<file path="src/rtl/cfm_poll_pkg.sv">
// Shared types and constants for the CFM poll master and its UART receiver.
// Latency: n/a (declarations only).
// Backpressure: n/a (declarations only).
package cfm_poll_pkg;

    // Poll sequencer states
    typedef enum logic [2:0] {
        IDLE,
        TX_BIT,
        GAP,
        RX_WAIT,
        RX_BIT,
        FINISH
    } state_t;

    // Why the poll ended; selects which pulse fires in FINISH
    typedef enum logic [1:0] {
        FIN_DONE,
        FIN_TIMEOUT,
        FIN_FRAME
    } fin_t;

    // UART frame layout
    localparam logic START_BIT = 1'b0;
    localparam logic STOP_BIT  = 1'b1;
    localparam int   DATA_BITS = 8;

    // Default link timing
    localparam int DEF_BAUD_DIV = 16;
    localparam int DEF_RESP_LEN = 32;
    localparam int DEF_TIMEOUT  = 4096;
    localparam int DEF_TURN_GAP = 32;

endpackage

</file>
<file path="src/rtl/cfm_rx_byte.sv">
// UART byte receiver: 2-flop rx synchroniser, start-edge detect, mid-bit sampling, stop check.
// Latency: result pulses in the cycle the stop bit is sampled (BAUD_DIV/2 + 9*BAUD_DIV after the edge).
// Backpressure: none; parent must consume byte_valid/frame_err/false_start in the pulse cycle.
//
// Ports:
//   clk, rst      system clock, synchronous active-low reset
//   rx            asynchronous serial input
//   enable        from parent FSM; low forces the receiver idle
//   start_seen    pulse: falling edge accepted, byte reception begins
//   false_start   pulse: start bit sampled high at mid-bit, reception abandoned
//   byte_valid    pulse: stop bit high, byte_data holds the received byte
//   frame_err     pulse: stop bit sampled low
//   byte_data     assembled byte, LSB received first
module cfm_rx_byte
    import cfm_poll_pkg::*;
#(
    parameter int BAUD_DIV = DEF_BAUD_DIV
) (
    input  logic       clk,
    input  logic       rst,
    input  logic       rx,
    input  logic       enable,
    output logic       start_seen,
    output logic       false_start,
    output logic       byte_valid,
    output logic       frame_err,
    output logic [7:0] byte_data
);

    localparam int              BW        = $clog2(BAUD_DIV);
    localparam logic [BW-1:0]   BAUD_LAST = BW'(BAUD_DIV - 1);
    // Loading this on the edge makes the first sample land BAUD_DIV/2 cycles later.
    localparam logic [BW-1:0]   HALF_LOAD = BW'(BAUD_DIV - BAUD_DIV / 2);
    localparam logic [3:0]      STOP_IDX  = 4'(DATA_BITS + 1);

    logic          rx_meta;
    logic          rx_sync;
    logic          rx_prev;
    logic          active;
    logic [BW-1:0] cnt;
    logic [3:0]    bit_idx;
    logic [7:0]    shreg;
    logic          sample;

    // Synchroniser resets to line-idle so reset never fakes a start edge.
    always_ff @(posedge clk) begin
        if (!rst) begin
            rx_meta <= 1'b1;
            rx_sync <= 1'b1;
            rx_prev <= 1'b1;
        end else begin
            rx_meta <= rx;
            rx_sync <= rx_meta;
            rx_prev <= rx_sync;
        end
    end

    assign sample      = active && (cnt == BAUD_LAST);
    assign start_seen  = enable && !active && rx_prev && !rx_sync;
    assign false_start = sample && (bit_idx == 4'd0) && (rx_sync != START_BIT);
    assign byte_valid  = sample && (bit_idx == STOP_IDX) && (rx_sync == STOP_BIT);
    assign frame_err   = sample && (bit_idx == STOP_IDX) && (rx_sync != STOP_BIT);
    assign byte_data   = shreg;

    always_ff @(posedge clk) begin
        if (!rst) begin
            active  <= 1'b0;
            cnt     <= '0;
            bit_idx <= '0;
            shreg   <= '0;
        end else if (!enable) begin
            active <= 1'b0;
        end else if (start_seen) begin
            active  <= 1'b1;
            cnt     <= HALF_LOAD;
            bit_idx <= '0;
        end else if (sample) begin
            cnt     <= '0;
            bit_idx <= bit_idx + 1'b1;
            if (bit_idx == 4'd0) begin
                if (rx_sync != START_BIT) begin
                    active <= 1'b0;
                end
            end else if (bit_idx != STOP_IDX) begin
                shreg <= {rx_sync, shreg[7:1]};
            end else begin
                active <= 1'b0;
            end
        end else if (active) begin
            cnt <= cnt + 1'b1;
        end
    end

endmodule

</file>
<file path="src/rtl/cfm_poll_master.sv">
// CFM-side LCB poll initiator: send one command byte, turn the RS485 bus, collect a fixed-length answer.
// Latency: 10*BAUD_DIV TX cycles + TURN_GAP + answer time; result pulse one cycle after the last stop sample.
// Backpressure: none; start is accepted only when idle, answer bytes are never stalled.
//
// Optional feature macro: CFM_CHECKSUM_EN (last answer byte is XOR of the others; adds err_chk).
//
// Ports:
//   clk, rst                 80 MHz system clock, synchronous active-low reset
//   start, cmd               one-cycle poll request and its command byte
//   busy                     poll in progress (accepted start until result pulse)
//   tx, dirTX, dirRX         UART out (idle high), RS485 driver enable, receiver enable (active low)
//   rx                       asynchronous UART in
//   rd_addr, rd_data         answer buffer read port, 1-cycle registered
//   byte_cnt                 answer bytes stored in the current poll
//   done, err_timeout, err_frame, [err_chk]   one-cycle result pulses
module cfm_poll_master
    import cfm_poll_pkg::*;
#(
    parameter int BAUD_DIV = DEF_BAUD_DIV,
    parameter int RESP_LEN = DEF_RESP_LEN,
    parameter int TIMEOUT  = DEF_TIMEOUT,
    parameter int TURN_GAP = DEF_TURN_GAP
) (
    input  logic       clk,
    input  logic       rst,
    input  logic       start,
    input  logic [7:0] cmd,
    output logic       busy,
    output logic       tx,
    output logic       dirTX,
    output logic       dirRX,
    input  logic       rx,
    input  logic [4:0] rd_addr,
    output logic [7:0] rd_data,
    output logic [5:0] byte_cnt,
    output logic       done,
    output logic       err_timeout,
    output logic       err_frame
`ifdef CFM_CHECKSUM_EN
    ,
    output logic       err_chk
`endif
);

    localparam int            BW          = $clog2(BAUD_DIV);
    localparam int            GW          = $clog2(TURN_GAP);
    localparam int            TW          = $clog2(TIMEOUT);
    localparam logic [BW-1:0] BAUD_LAST   = BW'(BAUD_DIV - 1);
    localparam logic [GW-1:0] GAP_LAST    = GW'(TURN_GAP - 1);
    localparam logic [TW-1:0] TO_LAST     = TW'(TIMEOUT - 1);
    localparam logic [3:0]    TX_LAST_BIT = 4'(DATA_BITS + 1);
    localparam logic [5:0]    LAST_BYTE   = 6'(RESP_LEN - 1);
    localparam logic [5:0]    FULL_CNT    = 6'(RESP_LEN);

    state_t        state;
    state_t        state_nxt;
    fin_t          fin_reason;
    fin_t          fin_nxt;

    logic [BW-1:0] baud_cnt;
    logic [3:0]    bit_idx;
    logic [9:0]    tx_shift;
    logic [GW-1:0] gap_cnt;
    logic [TW-1:0] to_cnt;
    logic          baud_end;

    logic          rx_en;
    logic          start_seen;
    logic          false_start;
    logic          byte_valid;
    logic          frame_err;
    logic [7:0]    byte_data;
    logic          buf_we;

    logic [7:0]    resp_buf [32];

    assign baud_end = (baud_cnt == BAUD_LAST);
    // Kept outside the FSM block so the receiver's start_seen does not loop back through it.
    assign rx_en    = (state == RX_WAIT) || (state == RX_BIT);
    assign buf_we   = rst && (state == RX_BIT) && byte_valid && (byte_cnt != FULL_CNT);

    cfm_rx_byte #(
        .BAUD_DIV (BAUD_DIV)
    ) u_rx (
        .clk         (clk),
        .rst         (rst),
        .rx          (rx),
        .enable      (rx_en),
        .start_seen  (start_seen),
        .false_start (false_start),
        .byte_valid  (byte_valid),
        .frame_err   (frame_err),
        .byte_data   (byte_data)
    );

    always_ff @(posedge clk) begin
        if (!rst) begin
            state      <= IDLE;
            fin_reason <= FIN_DONE;
        end else begin
            state      <= state_nxt;
            fin_reason <= fin_nxt;
        end
    end

    // Next state and outputs; outputs decode registered state only, so none depends on start or rx.
    always_comb begin
        state_nxt   = state;
        fin_nxt     = fin_reason;
        busy        = 1'b0;
        dirTX       = 1'b0;
        tx          = 1'b1;
        done        = 1'b0;
        err_timeout = 1'b0;
        err_frame   = 1'b0;
        case (state)
            IDLE: begin
                if (start) begin
                    state_nxt = TX_BIT;
                end
            end
            TX_BIT: begin
                busy  = 1'b1;
                dirTX = 1'b1;
                tx    = tx_shift[0];
                if (baud_end && (bit_idx == TX_LAST_BIT)) begin
                    state_nxt = GAP;
                end
            end
            GAP: begin
                busy = 1'b1;
                if (gap_cnt == GAP_LAST) begin
                    state_nxt = RX_WAIT;
                end
            end
            RX_WAIT: begin
                busy = 1'b1;
                // An edge arriving on the last timeout cycle still wins.
                if (start_seen) begin
                    state_nxt = RX_BIT;
                end else if (to_cnt == TO_LAST) begin
                    state_nxt = FINISH;
                    fin_nxt   = FIN_TIMEOUT;
                end
            end
            RX_BIT: begin
                busy = 1'b1;
                if (frame_err) begin
                    state_nxt = FINISH;
                    fin_nxt   = FIN_FRAME;
                end else if (byte_valid) begin
                    if (byte_cnt == LAST_BYTE) begin
                        state_nxt = FINISH;
                        fin_nxt   = FIN_DONE;
                    end else begin
                        state_nxt = RX_WAIT;
                    end
                end else if (false_start) begin
                    state_nxt = RX_WAIT;
                end
            end
            FINISH: begin
                state_nxt   = IDLE;
                done        = (fin_reason == FIN_DONE);
                err_timeout = (fin_reason == FIN_TIMEOUT);
                err_frame   = (fin_reason == FIN_FRAME);
            end
            default: begin
                state_nxt = IDLE;
            end
        endcase
        dirRX = dirTX;
    end

    // TX shifter, turnaround gap, timeout counter and byte counter.
    always_ff @(posedge clk) begin
        if (!rst) begin
            baud_cnt <= '0;
            bit_idx  <= '0;
            tx_shift <= '1;
            gap_cnt  <= '0;
            to_cnt   <= '0;
            byte_cnt <= '0;
        end else begin
            case (state)
                IDLE: begin
                    if (start) begin
                        tx_shift <= {STOP_BIT, cmd, START_BIT};
                        baud_cnt <= '0;
                        bit_idx  <= '0;
                        byte_cnt <= '0;
                    end
                end
                TX_BIT: begin
                    gap_cnt <= '0;
                    if (baud_end) begin
                        baud_cnt <= '0;
                        bit_idx  <= bit_idx + 1'b1;
                        tx_shift <= {1'b1, tx_shift[9:1]};
                    end else begin
                        baud_cnt <= baud_cnt + 1'b1;
                    end
                end
                GAP: begin
                    gap_cnt <= gap_cnt + 1'b1;
                    to_cnt  <= '0;
                end
                RX_WAIT: begin
                    if (!start_seen) begin
                        to_cnt <= to_cnt + 1'b1;
                    end
                end
                RX_BIT: begin
                    // Counter is held here, so a false start resumes the same wait budget.
                    if (byte_valid && (byte_cnt != FULL_CNT)) begin
                        byte_cnt <= byte_cnt + 1'b1;
                        to_cnt   <= '0;
                    end
                end
                default: begin
                end
            endcase
        end
    end

    // Answer buffer survives reset; read returns pre-write data on an address collision.
    always_ff @(posedge clk) begin
        if (buf_we) begin
            resp_buf[byte_cnt[4:0]] <= byte_data;
        end
    end

    always_ff @(posedge clk) begin
        if (!rst) begin
            rd_data <= '0;
        end else begin
            rd_data <= resp_buf[rd_addr];
        end
    end

`ifdef CFM_CHECKSUM_EN
    logic [7:0] chk_acc;
    logic       chk_bad;

    always_ff @(posedge clk) begin
        if (!rst) begin
            chk_acc <= '0;
            chk_bad <= 1'b0;
        end else if ((state == IDLE) && start) begin
            chk_acc <= '0;
            chk_bad <= 1'b0;
        end else if (buf_we) begin
            if (byte_cnt == LAST_BYTE) begin
                chk_bad <= (byte_data != chk_acc);
            end else begin
                chk_acc <= chk_acc ^ byte_data;
            end
        end
    end

    assign err_chk = done && chk_bad;
`endif

endmodule

</file>
<file path="config.mk">
export PLATFORM = asap7
export DESIGN_NAME = cfm_poll_master
export DESIGN_NICKNAME = d
export VERILOG_FILES = /design/src/rtl/cfm_poll_pkg.sv /design/src/rtl/cfm_rx_byte.sv /design/src/rtl/cfm_poll_master.sv
export SDC_FILE = /design/constraint.sdc
export NUM_CORES = 1
export LEC_CHECK = 0
export BUFFER_PORTS_ARGS = -buffer_cell BUFx2_ASAP7_75t_R
export CORE_UTILIZATION = 60
export CORNER = TC
export DETAILED_ROUTE_END_ITERATION = 6
export GPL_ROUTABILITY_DRIVEN = 0
export GPL_TIMING_DRIVEN = 0
export PLACE_DENSITY = 0.81
export SYNTH_ARGS = -nofsm -noshare
export SYNTH_HDL_FRONTEND = slang
export SYNTH_HIERARCHICAL = 1
export SYNTH_MINIMUM_KEEP_SIZE = 0
export SYNTH_SLANG_ARGS = --single-unit
</file>
<file path="constraint.sdc">
# times in ps, capacitances in fF
create_clock -name clk -period 540 [get_ports clk]
set_clock_uncertainty 20 [all_clocks]
set_input_delay 0 -clock clk [delete_from_list [all_inputs] [get_ports clk]]
set_output_delay 0 -clock clk [all_outputs]
set_load 3 [all_outputs]
</file>
# After elaboration in Yosys (flattened, before gate mapping)
# Memories as Yosys holds them, arrays and structs flattened. A register that Yosys moved wholly into a read port is not among the register bits.
# Cells that the tools add are included.
word_totals:
  ff_bits: 66
  mem_bits_rw: 256
  in_bits: 17
  output_inout_bits: 21
  elab_cells: 144
  mem_count: 1
memory_table:
  columns: ["memory", "words", "word_bits", "read_ports", "rd_ports_with_merged_regs", "write_ports", "line_no", "text"]
  rows:
  - ["resp_buf", 32, 8, 1, 1, 1, "cfm_poll_master.sv:75", "logic [7:0] resp_buf [32];"]
classes:
  add_sub_neg: 7
  eq_ne: 29
  mux: 49
  n_bitwise: 3
  reduce_logical: 40
ops:
  columns: ["cell", "n"]
  rows:
  - ["$pmux W12 S3", 1]
  - ["$mux W4", 8]
  - ["$mux W3", 9]
  - ["$mux W12", 2]
  - ["$mux W10", 2]
  - ["$pmux W10 S2", 1]
  - ["$add A4 B1 Y4 const B", 4]
  - ["$eq A4 B4 Y1 const B", 4]
  - ["$pmux W4 S2", 2]
  - ["$pmux W3 S5", 1]
  - ["$reduce_and A5 Y1", 3]
  - ["$logic_and A1 B1 Y1", 14]
  - ["$mux W1", 13]
  - ["$add A12 B1 Y12 const B", 1]
  - ["$eq A12 B12 Y1 const B", 1]
  - ["$mux W6", 2]
  - ["$ne A3 B2 Y1 const B", 4]
  - ["$pmux W6 S2", 1]
  - ["$reduce_and A3 Y1", 4]
  - ["$mux W2", 5]
  - ["$ne A2 B2 Y1 const B", 5]
  - ["$pmux W5 S2", 1]
  - ["$reduce_bool A2 Y1", 5]
  - ["$ne A4 B4 Y1 const B", 2]
  - ["other kinds (22)", 33]

# Longest topological paths before layout
# Gate-level depths: netlist of the first run.
logic_depth:
  word_depth: 8
  depth_mapped: 14
  depth_no_buf: 11

# Modules after synthesis
# The synthesis of the first run kept the hierarchy.
by_module_without_submodules:
  columns: ["mod", "n_inst", "cells_each", "area_each_um2", "seq_area_each_um2"]
  rows:
  - ["cfm_poll_master", 1, 1761, 216.090, 90.104]
  - ["cfm_rx_byte", 1, 104, 13.341, 5.832]

# Least setup slack after synthesis of the first run
# No wires, ideal clock.
synth_path:
  path_type: "flip-flop to flip-flop"
  from: "reg state[1]"
  to: "reg to_cnt[11]"
  setup_ps: 17.9
  t_arrival_ps: 408.3
  t_required_ps: 502.1
  setup_slack_ps: 93.8
  stages_incl_launch_ff: 14
  n_path_buf: 3
  synth_period_minus_slack_ps: 446.2
  path_cell_list: "DFFHQNx1 BUFx3 NAND2x1 OR2x2 NAND2x1 INVx1 OR4x1 BUFx3 INVx3 AND2x2 OA33x2 BUFx2 OA21x2 OA21x2"
synth_via:
  elab_chain_cells: 7
  word_cells_on_any_way: 12
synth_lines:
  columns: ["item", "line_no", "text"]
  rows:
  - ["start, declared", "cfm_poll_master.sv:55", "state_t state;"]
  - ["start signal, assigned", "cfm_poll_master.sv:101", "state <= state_nxt;"]
  - ["$eq A3 B2 Y1 or $eq A3 B3 Y1 (tied branches)", "cfm_poll_master.sv:79", "assign rx_en = (state == RX_WAIT) || (state == RX_BIT);"]
  - ["$logic_or A1 B1 Y1 (*)", "cfm_poll_master.sv:79", null]
  - ["net rx_en", "cfm_poll_master.sv:67", "logic rx_en;"]
  - ["$logic_and A1 B1 Y1 (*) (3 in a row)", "cfm_rx_byte.sv:59", "assign start_seen = enable && !active && rx_prev && !rx_sync;"]
  - ["net start_seen", "cfm_poll_master.sv:68", "logic start_seen;"]
  - ["$ne A2 B2 Y1 (no source line) (*)", null, null]
  - ["$reduce_and A3 Y1 (no source line) (*)", null, null]
  - ["end signal, assigned", "cfm_poll_master.sv:210", "to_cnt <= to_cnt + 1'b1;"]
  - ["end, declared", "cfm_poll_master.sv:64", "logic [TW-1:0] to_cnt;"]
# The timed path passes the listed nets; every way through them passes the cells marked *.
# A chain may end at the register's enable or synchronous reset.

# Worst setup path in the final report of the first run
layout_path:
  from: "reg state[1]"
  to: "reg to_cnt[6]"
# Same word-level chain as after synthesis.

==> run_results.csv, run 1 <==
group,metric,value,unit
run_status,run_status,"complete, no violations",
timing,slew_headroom,0.747,
grt,grt_overflow,0,
yosys,synthesis.area,229,um^2
floorplanning,die_h,21.6,um
timing,slew_viol_final,0,
hold_path,min_path_cells,7,
timing,max_freq,2050,MHz
power,vdd_drop_max,2.01,mV
hold_path,hold_start,"rd_addr[3]",
drt,drt_first_iter_violations,417,
placement,dpl_cell_area,236,um^2
clock_tree,clk_pin_slew,16,ps
timing,fin_ws,53.3,ps
hold_path,hold_path_end,"rd_data[2]$_SDFF_PN0_",
worst_setup_path,reg2reg_depth,14,
timing,worst_pin_slew,81.1,ps
final_layout,final_cell_area,252,um^2
timing,whs,4.66,ps
worst_setup_path,cp_max_fo,10,
floorplanning,io_pins,38,
timing,setup_tns,0,ps
yosys,synth_commonest_cells,"DFFHQNx1 (329), AO21x1 (289), NOR2x1 (239)",
worst_setup_path,reg2reg_from,"state[1]$_SDFFE_PN0P_",
flow_run,drv_cap,0,
drt,wl,5.13,mm
worst_setup_path,critPathKind,"reg -> reg",
final_layout,drive_gt1_frac,0.284,
placement,placement.io_buffers,36,
yosys,avgSynthCellArea,0.123,um^2
floorplanning,core,379,um^2
clock_tree,cts_tree,"done",
placement,hpwl,3.64,mm
yosys,ys_async_sr_fraction,0,
clock_tree,ctsLongestPathBuffers,3,
grt,grt_use_total,0.133,
grt,grt_pass1_wl,7.82,mm
final_layout,antenna_cells,0,
timing,final_hold_viol_count,0,
clock_tree,clockRootBuffer,"BUFx4",
drt,routedWlPerCell,2.35,um
floorplanning,rows,72,
yosys,yosysWarningCount,33,
timing,setup-violations-final,0,
worst_setup_path,startpoint_type,"register",
yosys,synth_top_area_frac,0.418,
yosys,syn_nets,1882,
yosys,synth_top_flop_cell,"DFFHQNx1",
floorplanning,start_util,0.605,
yosys,synth.most_common_cell,"DFFHQNx1",
floorplanning,fp.dieArea,465,um^2
worst_setup_path,worstReg2RegEnd,"to_cnt[6]$_SDFFE_PN0P_",
worst_setup_path,cp.required,602,ps
yosys,synth_area_leaders,"DFFHQNx1 (42%), AO21x1 (11%), NOR2x1 (9.1%)",
yosys,yosysUniqueCellTypes,41,
worst_setup_path,ff2ff_setup_slack,53,ps
power,power.leakage,242,nW
floorplanning,fp.dieW,21.6,um
timing,period_share,0.901,
drt,drtPass1Iterations,4,
drt,ant_nets,0,
worst_setup_path,end_kind,"register",
power,p_per_area,6340,nW/um^2
placement,detailedPlace.worstSlack,55.9,ps
final_layout,nets,2030,
drt,vias,17000,
grt,first_global_vias,15000,
drt,drc,0,
hold_path,hp-class,"in -> reg",
clock_tree,ctsHtreeMaxLevel,2,
clock_tree,clock-sinks,329,
drt,via_per_inst,7.77,
clock_tree,cts_buffers,40,
timing,period_needed,487,ps
yosys,ys_seq_elements,329,
yosys,synth_top_cell_by_area,"DFFHQNx1",
yosys,yosysSeqAreaShare,0.418,
clock_tree,clock_latency,102,ps
clock_tree,cts_setup_buffers,0,
grt,grt_max_degree,13,
timing,rsz0062_at_grt,"false",
final_layout,syn_to_final_growth,9.70,%
worst_setup_path,crit_arrival,549,ps
power,p_total,1.60,mW
yosys,synthCells,1865,
==> placed cells by master (no fill, tap or decap), types with 3 or more instances in the layout <==
| cell type | n |
|---|---|
| AND2x2 | 30 |
| AND2x4 | 4 |
| AND3x1 | 81 |
| AND4x1 | 16 |
| AND5x1 | 4 |
| AO21x1 | 289 |
| AO21x2 | 6 |
| AOI21x1 | 11 |
| BUFx10 | 6 |
| BUFx12f | 4 |
| BUFx2 | 229 |
| BUFx3 | 26 |
| BUFx4 | 5 |
| BUFx4f | 14 |
| BUFx6f | 4 |
| BUFx8 | 36 |
| DFFHQNx1 | 329 |
| INVx1 | 190 |
| INVx3 | 4 |
| NAND2x1 | 162 |
| NOR2x1 | 239 |
| OA211x2 | 149 |
| OA21x2 | 37 |
| OAI21x1 | 17 |
| OR2x2 | 6 |
| OR3x1 | 101 |
| OR4x1 | 11 |
| OR5x1 | 5 |
| XNOR2x2 | 3 |
| XOR2x2 | 4 |
==> timing repair <==
action	in CTS	in global routing
hold buffers	70	0
hold endpoints to repair	73	0
gates resized for setup	0	0
==> metrics by stage <==
| stage | util | instances |
|---|---|---|
| finish | 0.664 | 2185 |
| global route | 0.664 | 2185 |
| CTS | 0.664 | 2185 |
| detailed placement | 0.623 | 2045 |
| global placement | 0.623 | 2045 |
| floorplan | - | 1865 |
==> metal layers <==
layer / GRT usage / vias to the layer above / wire length [um]
M1: - / 6526 / -
M7: 0 / - / 0
M5: 0.0294 / 4 / 133
M2: 0.326 / 9062 / 1900
M3: 0.264 / 1273 / 2420
M6: 0 / 0 / 9
M4: 0.0280 / 111 / 657
==> where the power goes <==
part	total (mW)	internal (mW)	switching (mW)
registers	0.752	0.743	0.00893
clock network	0.609	0.347	0.262
logic	0.235	0.107	0.127
total	1.60	1.20	0.398
==> worst max-delay path, cell delays in order, from the launching register on <==
cell and delay (ps):
DFFHQNx1 61, BUFx3 33, NAND2x1 23, OR2x2 39
NAND2x1 35, INVx1 29, OR4x1 42, BUFx3 28
INVx3 14, AND2x2 21, OA33x2 34, BUFx2 39
AO21x1 25, NAND2x1 11, AOI21x1 11
==> cell families after synthesis <==
kind of cell | after synthesis | synth area share
AOI/OAI and AO/OA | 517 | 0.224
xor gates and xnor gates | 8 | 0.00566
buffers and inverters | 345 | 0.0919
DFF | 329 | 0.418
and+or+nand+nor | 666 | 0.260
==> registers in the layout, indices dropped and copies added (netlist names), 3 cells and up <==
signal / cells
resp_buf: 256
to_cnt: 12
tx_shift: 9
rd_data: 8
u_rx/byte_data: 8
byte_cnt: 6
gap_cnt: 5
baud_cnt: 4
bit_idx: 4
u_rx/bit_idx: 4
u_rx/cnt: 4
state: 3
==> worst max-delay path by stage <==
stage                          startpoint                       to  slack, ps  cells after the start
finish              state[1]$_SDFFE_PN0P_   to_cnt[6]$_SDFFE_PN0P_         53                     14
global route        state[1]$_SDFFE_PN0P_   to_cnt[6]$_SDFFE_PN0P_         41                     14
CTS                 state[1]$_SDFFE_PN0P_   to_cnt[6]$_SDFFE_PN0P_         57                     14
detailed placement  state[1]$_SDFFE_PN0P_  to_cnt[11]$_SDFFE_PN0P_         56                     13
global placement    state[1]$_SDFFE_PN0P_   to_cnt[9]$_SDFFE_PN0P_         61                     13
floorplan           state[1]$_SDFFE_PN0P_  to_cnt[11]$_SDFFE_PN0P_         94                     13
==> layout make-up <==
type | instances | area, um^2
well taps | 144 | 4.20
multi-input cells | 1191 | 112
clock inverters | 3 | 0.219
flip-flops and latches | 329 | 95.9
plain buffers | 151 | 12.4
repair buffers | 106 | 7.73
inverters | 194 | 8.65
clock buffers | 67 | 10.1
fillers | 1952 | 127
Power figures use the tool's default switching activity.
==> inputs of run 2 (changes only) <==
ABC_AREA = 1   (was default)
CAP_MARGIN = 10   (was default)
==> run 2 against run 1 <==
Critical path depth did not move. Via count rose by 3.2%. Count of clock-buffer cells in the layout rose by 2. Cell area rose by 17%. Largest power group unchanged. Critical endpoint is now state[0]$_SDFFE_PN0P_. Clock power rose by 3%. Routed wire length rose by 8.1%. Combinational power rose by 25%. Die area rose by 16%. Sequential cell count did not move. Largest cell class unchanged. Hold slack improved by 3.1 ps.
==> run_results.csv, run 2 <==
group,metric,value,unit
grt,grt_use_total,0.126,
yosys,yosysSeqAreaShare,0.355,
grt,grt_max_degree,12,
clock_tree,clk_pin_slew,16,ps
worst_setup_path,startpoint_type,"register",
floorplanning,die_h,23.2,um
yosys,synth_commonest_cells,"OAI21x1 (351), INVx1 (338), DFFHQNx1 (329)",
worst_setup_path,cp.required,614,ps
final_layout,drive_gt1_frac,0.272,
yosys,yosysWarningCount,33,
yosys,yosysUniqueCellTypes,40,
power,comb_power_share,0.174,
yosys,synthCells,2065,
power,p_per_area,5740,nW/um^2
flow_run,drv_cap,0,
power,swShare,0.268,
power,power_switching,452,uW
power,pwr-share-seq,0.456,
yosys,synth_area_leaders,"DFFHQNx1 (36%), OAI21x1 (15%), NAND2x1 (9.0%)",
yosys,synth.most_common_cell,"OAI21x1",
floorplanning,io_pins,38,
hold_path,hold_start,"cmd[7]",
worst_setup_path,worstReg2RegEnd,"state[0]$_SDFFE_PN0P_",
drt,wl_m4,524,um
drt,drc,0,
yosys,synthesis.area,270,um^2
placement,placement.io_buffers,33,
timing,setup-violations-final,0,
timing,slew_viol_final,0,
power,vdd_drop_max,2.69,mV
yosys,ys_seq_elements,329,
floorplanning,fp.dieArea,539,um^2
timing,period_share,0.937,
power,p_int,1.24,mW
timing,whs,7.79,ps
placement,hpwl,4.06,mm
grt,first_global_vias,16400,
floorplanning,rows,78,
drt,ant_nets,0,
clock_tree,post_cts_resized,0,
drt,wl,5.54,mm
drt,wl_m2,2.11,mm
final_layout,antenna_cells,0,
drt,wl_m3,2.80,mm
clock_tree,clock-sinks,329,
drt,drtPass1Iterations,4,
worst_setup_path,crit_arrival,580,ps
final_layout,final_common_cell,"OAI21x1",
final_layout,largest_reg_flops,256,
timing,max_freq,1980,MHz
timing,slew_headroom,0.663,
yosys,syn_nets,2082,
final_layout,final_cell_mix,"OAI21x1 (351), INVx1 (338), DFFHQNx1 (329)",
clock_tree,cts_setup_buffers,0,
timing,setup_tns,0,ps
final_layout,fillers,2167,
hold_path,hold_path_end,"tx_shift[8]$_SDFFE_PN1P_",
yosys,avgSynthCellArea,0.131,um^2
clock_tree,clockRootBuffer,"BUFx4",
floorplanning,start_util,0.606,
worst_setup_path,reg2reg_depth,14,
grt,grt_pass1_wl,8.59,mm
worst_setup_path,critPathKind,"reg -> reg",
yosys,synth_top_area_frac,0.355,
worst_setup_path,cp_max_fo,9,
clock_tree,cts_buffers,41,
grt,grt_overflow,0,
clock_tree,clock_latency,107,ps
hold_path,hp-class,"in -> reg",
yosys,synth_top_flop_cell,"DFFHQNx1",
power,power.leakage,283,nW
power,power.share.clock,0.370,
timing,period_needed,506,ps
final_layout,final_core_util,0.660,
worst_setup_path,end_kind,"register",
worst_setup_path,reg2reg_from,"state[0]$_SDFFE_PN0P_",
floorplanning,core,446,um^2
drt,routedWlPerCell,2.29,um
drt,vias,17500,
hold_path,min_path_cells,8,
timing,rsz0062_at_grt,"false",
final_layout,nets,2249,
drt,via_per_inst,7.26,
timing,worst_pin_slew,108,ps
floorplanning,fp.dieW,23.2,um
run_status,run_status,"complete, no violations",
clock_tree,cts_tree,"done",
clock_tree,ctsHtreeMaxLevel,2,
timing,final_hold_viol_count,0,
yosys,ys_async_sr_fraction,0,
worst_setup_path,ff2ff_setup_slack,34,ps
drt,drt_first_iter_violations,230,
final_layout,syn_to_final_growth,8.94,%
clock_tree,ctsLongestPathBuffers,3,
yosys,synth_top_cell_by_area,"DFFHQNx1",
## run 2: cell types whose count changed in the layout (fill, tap and decap cells not counted), sizes merged, moves of 89 or more
cell,delta
OAI21,+334
INV,+148
AOI211,+123
NAND2,+215
OA211,-143
AND2,+115
NOR2,-181
AO21,-258
OR3,-89
## run 2: worst max-delay path by stage
stage                       endpoint                   from  cells after the start  slack, ps
6_report       state[0]$_SDFFE_PN0P_  state[0]$_SDFFE_PN0P_                     14         34
5_1_grt        state[0]$_SDFFE_PN0P_  state[0]$_SDFFE_PN0P_                     14         17
4_1_cts        state[0]$_SDFFE_PN0P_  state[0]$_SDFFE_PN0P_                     14         39
3_5_place_dp   state[0]$_SDFFE_PN0P_  state[0]$_SDFFE_PN0P_                     12         73
3_3_place_gp   state[0]$_SDFFE_PN0P_  state[0]$_SDFFE_PN0P_                     12         76
2_1_floorplan  state[0]$_SDFFE_PN0P_  state[0]$_SDFFE_PN0P_                     12        125
## run 2: critical path: stages, from the launching register on
cell and delay [ps]:
DFFHQNx1 64, INVx1 30, AND3x1 38, INVx1 45
NAND2x1 35, NAND2x2 21, NOR2x2 31, OR4x1 59
INVx1 45, AOI21x1 21, NAND2x1 16, OAI21x1 10
BUFx2 23, AOI21x1 11, BUFx2 22
## run 2: layer usage
metal  global-route usage  share of wire
M2                  0.298           0.38
M3                  0.265           0.51
M4                 0.0261          0.095
M5                 0.0230          0.019
M6                      0        0.00018
M7                      0              0
## run 2: final cells by class
class | instances | area, um^2 | area share
multi-input combinational | 1268 | 144 | 0.488
tap | 156 | 4.55 | 0.0155
buffer | 124 | 15.4 | 0.0523
clock inverter | 1 | 0.0729 | 0.000248
sequential | 329 | 95.9 | 0.326
clock buffer | 69 | 10.5 | 0.0356
timing repair buffer | 124 | 9.04 | 0.0307
inverter | 344 | 15.2 | 0.0517
## run 2: cells by family (layout without fill, tap and decap cells)
logic type | Yosys count | count (layout) | share of synthesized area
AO/OA/AOI/OAI | 615 | 615 | 0.289
XOR/XNOR | 6 | 6 | 0.00356
buffers and inverters | 468 | 662 | 0.113
flip-flops | 329 | 329 | 0.355
AND/OR/NAND/NOR | 647 | 647 | 0.239
## run 2: what timing repair did
| action | in CTS | in global routing |
|---|---|---|
| hold buffers | 91 | 0 |
| setup endpoints to repair | 0 | 0 |
| hold endpoints to repair | 267 | 0 |
## run 2: through the flow
stage | setup WS (ps) | area (um^2) | cells | power, mW
CTS | 38.7 | 294 | 2415 | 1.69
detailed placement | 72.6 | 277 | 2254 | 1.05
global route | 17.3 | 294 | 2415 | 1.73
finish | 34.2 | 294 | 2415 | 1.69
floorplan | 125 | 270 | 2065 | 1.01
global placement | 75.8 | 277 | 2254 | 1.05
## run 2: power by group through the flow
stage,Sequential [mW],Clock (mW),Combinational (mW)
2_1_floorplan,0.792,0,0.222
3_3_place_gp,0.793,0,0.258
3_5_place_dp,0.794,0,0.261
4_1_cts,0.771,0.628,0.290
5_1_grt,0.770,0.653,0.305
6_report,0.770,0.625,0.294
==> inputs of run 3 (changes only) <==
RECOVER_POWER = 100   (was default)
==> run 3 against run 2 <==
Final cell count unchanged. Die area unchanged. Worst setup slack improved by 4.1 ps. Largest cell class unchanged. Highest routed layer is now M5.
==> run_results.csv, run 3 (synthesized netlist as in run 2, its figures left out) <==
group,metric,value,unit
worst_setup_path,critPathBufInv,5,
final_layout,final_cell_area,285,um^2
timing,setup-violations-final,0,
power,p_per_area,5920,nW/um^2
drt,drtPass1Iterations,3,
final_layout,final_common_cell,"OAI21x1",
drt,via_per_inst,7.27,
grt,grt_use_total,0.126,
timing,setup_tns,0,ps
clock_tree,ctsLongestPathBuffers,3,
clock_tree,cts_tree,"done",
power,power.share.clock,0.371,
final_layout,multiInputGateArea,141,um^2
clock_tree,cts_setup_buffers,0,
worst_setup_path,reg2reg_depth,14,
final_layout,syn_to_final_growth,5.64,%
drt,ant_nets,0,
hold_path,hp-class,"in -> reg",
final_layout,final_core_util,0.640,
grt,first_global_vias,16400,
final_layout,final_cell_mix,"OAI21x1 (351), INVx1 (340), DFFHQNx1 (329)",
power,pwr-share-seq,0.456,
floorplanning,core,446,um^2
timing,slew_headroom,0.618,
grt,grt_pass1_wl,8.59,mm
final_layout,drive_gt1_frac,0.254,
final_layout,seq_area,95.9,um^2
floorplanning,fp.dieArea,539,um^2
run_status,run_status,"complete, no violations",
clock_tree,post_cts_resized,0,
hold_path,hold_path_end,"tx_shift[8]$_SDFFE_PN1P_",
grt,grt_overflow,0,
drt,wl,5.57,mm
clock_tree,hold_buffers,91,
timing,final_hold_viol_count,0,
placement,dpl.cell_count,2254,
worst_setup_path,slowest_stage,"DFFHQNx1",
clock_tree,clockRootBuffer,"BUFx4",
drt,vias,17500,
flow_run,drv_cap,0,
final_layout,largest_reg_flops,256,
power,comb_power_share,0.173,
clock_tree,clock-sinks,329,
worst_setup_path,reg2reg_from,"state[0]$_SDFFE_PN0P_",
timing,slew_viol_final,0,
power,p_total,1.69,mW
clock_tree,cts_buffers,41,
drt,wl_m2,2.13,mm
grt,grt_max_degree,12,
final_layout,fin_cells,2415,
drt,drt_first_iter_violations,242,
final_layout,fillers,2254,
placement,dpl_cell_area,277,um^2
clock_tree,clock_latency,106,ps
timing,worst_pin_slew,122,ps
hold_path,min_path_cells,8,
hold_path,hold_start,"cmd[7]",
placement,hpwl,4.06,mm
worst_setup_path,cp.required,614,ps
drt,wl_m4,523,um
worst_setup_path,ff2ff_setup_slack,38,ps
timing,rsz0062_at_grt,"false",
power,swShare,0.268,
power,vdd_drop_max,2.81,mV
clock_tree,ctsHtreeMaxLevel,2,
timing,period_needed,502,ps
floorplanning,start_util,0.606,
floorplanning,rows,78,
final_layout,nets,2249,
worst_setup_path,worstReg2RegEnd,"state[0]$_SDFFE_PN0P_",
final_layout,antenna_cells,0,
floorplanning,die_h,23.2,um
worst_setup_path,critPathTopFamily,"simple AND/OR/NAND/NOR gates",
drt,routedWlPerCell,2.31,um
placement,placement.io_buffers,33,
worst_setup_path,end_kind,"register",
drt,drc,0,
worst_setup_path,critPathKind,"reg -> reg",
worst_setup_path,crit_chain,"INVx1, AND3x1, INVx1, NAND2x1, NAND2x2, NOR2x2, OR4x1, INVx1, AOI21x1, NAND2x1, OAI21x1, BUFx2, AOI21x1, BUFx2",
floorplanning,io_pins,38,
power,power.leakage,256,nW
worst_setup_path,worst_path_largest_cell_delay,64,ps
floorplanning,fp.dieW,23.2,um
power,power_switching,452,uW
timing,period_share,0.929,
timing,max_freq,1990,MHz
power,p_int,1.24,mW
worst_setup_path,startpoint_type,"register",
clock_tree,clk_pin_slew,16,ps
worst_setup_path,cp_common_cell,"INVx1",
worst_setup_path,crit_arrival,576,ps
worst_setup_path,cp_max_fo,9,
drt,wl_m3,2.81,mm
## run 3: layout make-up
cell class	instances	area share
multi-input combinational	1268	0.494
inverter	344	0.0531
tap	156	0.0159
timing repair buffer	124	0.0317
clock inverter	1	0.000256
sequential	329	0.336
buffer	124	0.0322
clock buffer	69	0.0367
## run 3: worst max-delay path by stage
stage,startpoint,end,slack [ps],cells past startpoint
floorplan,state[0]$_SDFFE_PN0P_,state[0]$_SDFFE_PN0P_,125,12
global placement,state[0]$_SDFFE_PN0P_,state[0]$_SDFFE_PN0P_,76,12
detailed placement,state[0]$_SDFFE_PN0P_,state[0]$_SDFFE_PN0P_,73,12
CTS,state[0]$_SDFFE_PN0P_,state[0]$_SDFFE_PN0P_,39,14
global route,state[0]$_SDFFE_PN0P_,state[0]$_SDFFE_PN0P_,20,14
finish,state[0]$_SDFFE_PN0P_,state[0]$_SDFFE_PN0P_,38,14
## run 3: worst register-to-register path: stages, from the launching register on
cell and delay, ps:
DFFHQNx1 64, INVx1 31, AND3x1 37, INVx1 45, NAND2x1 36, NAND2x2 21, NOR2x2 29, OR4x1 60
INVx1 45, AOI21x1 22, NAND2x1 16, OAI21x1 10, BUFx2 23, AOI21x1 11, BUFx2 22
## run 3: power groups by stage
stage	registers, mW	logic (mW)	clock network [mW]
after floorplan	0.792	0.222	0
after global placement	0.793	0.258	0
after detailed placement	0.794	0.261	0
after CTS	0.771	0.290	0.628
after global routing	0.770	0.303	0.653
final	0.770	0.292	0.626
## run 3: metal layers
metal	global-route usage	up-vias	part of all wire
M4	0.0261	103	0.094
M7	0	-	0
M1	-	6907	-
M5	0.0230	0	0.019
M3	0.265	871	0.50
M6	0	0	0
M2	0.298	9666	0.38
## run 3: through the flow
stage | setup WS, ps | hold WS (ps)
after global routing | 20.4 | 2.28
after global placement | 75.8 | 7.25
after floorplan | 125 | -9.33
after CTS | 38.7 | 1.21
after detailed placement | 72.6 | 7.31
final | 38.3 | 7.66
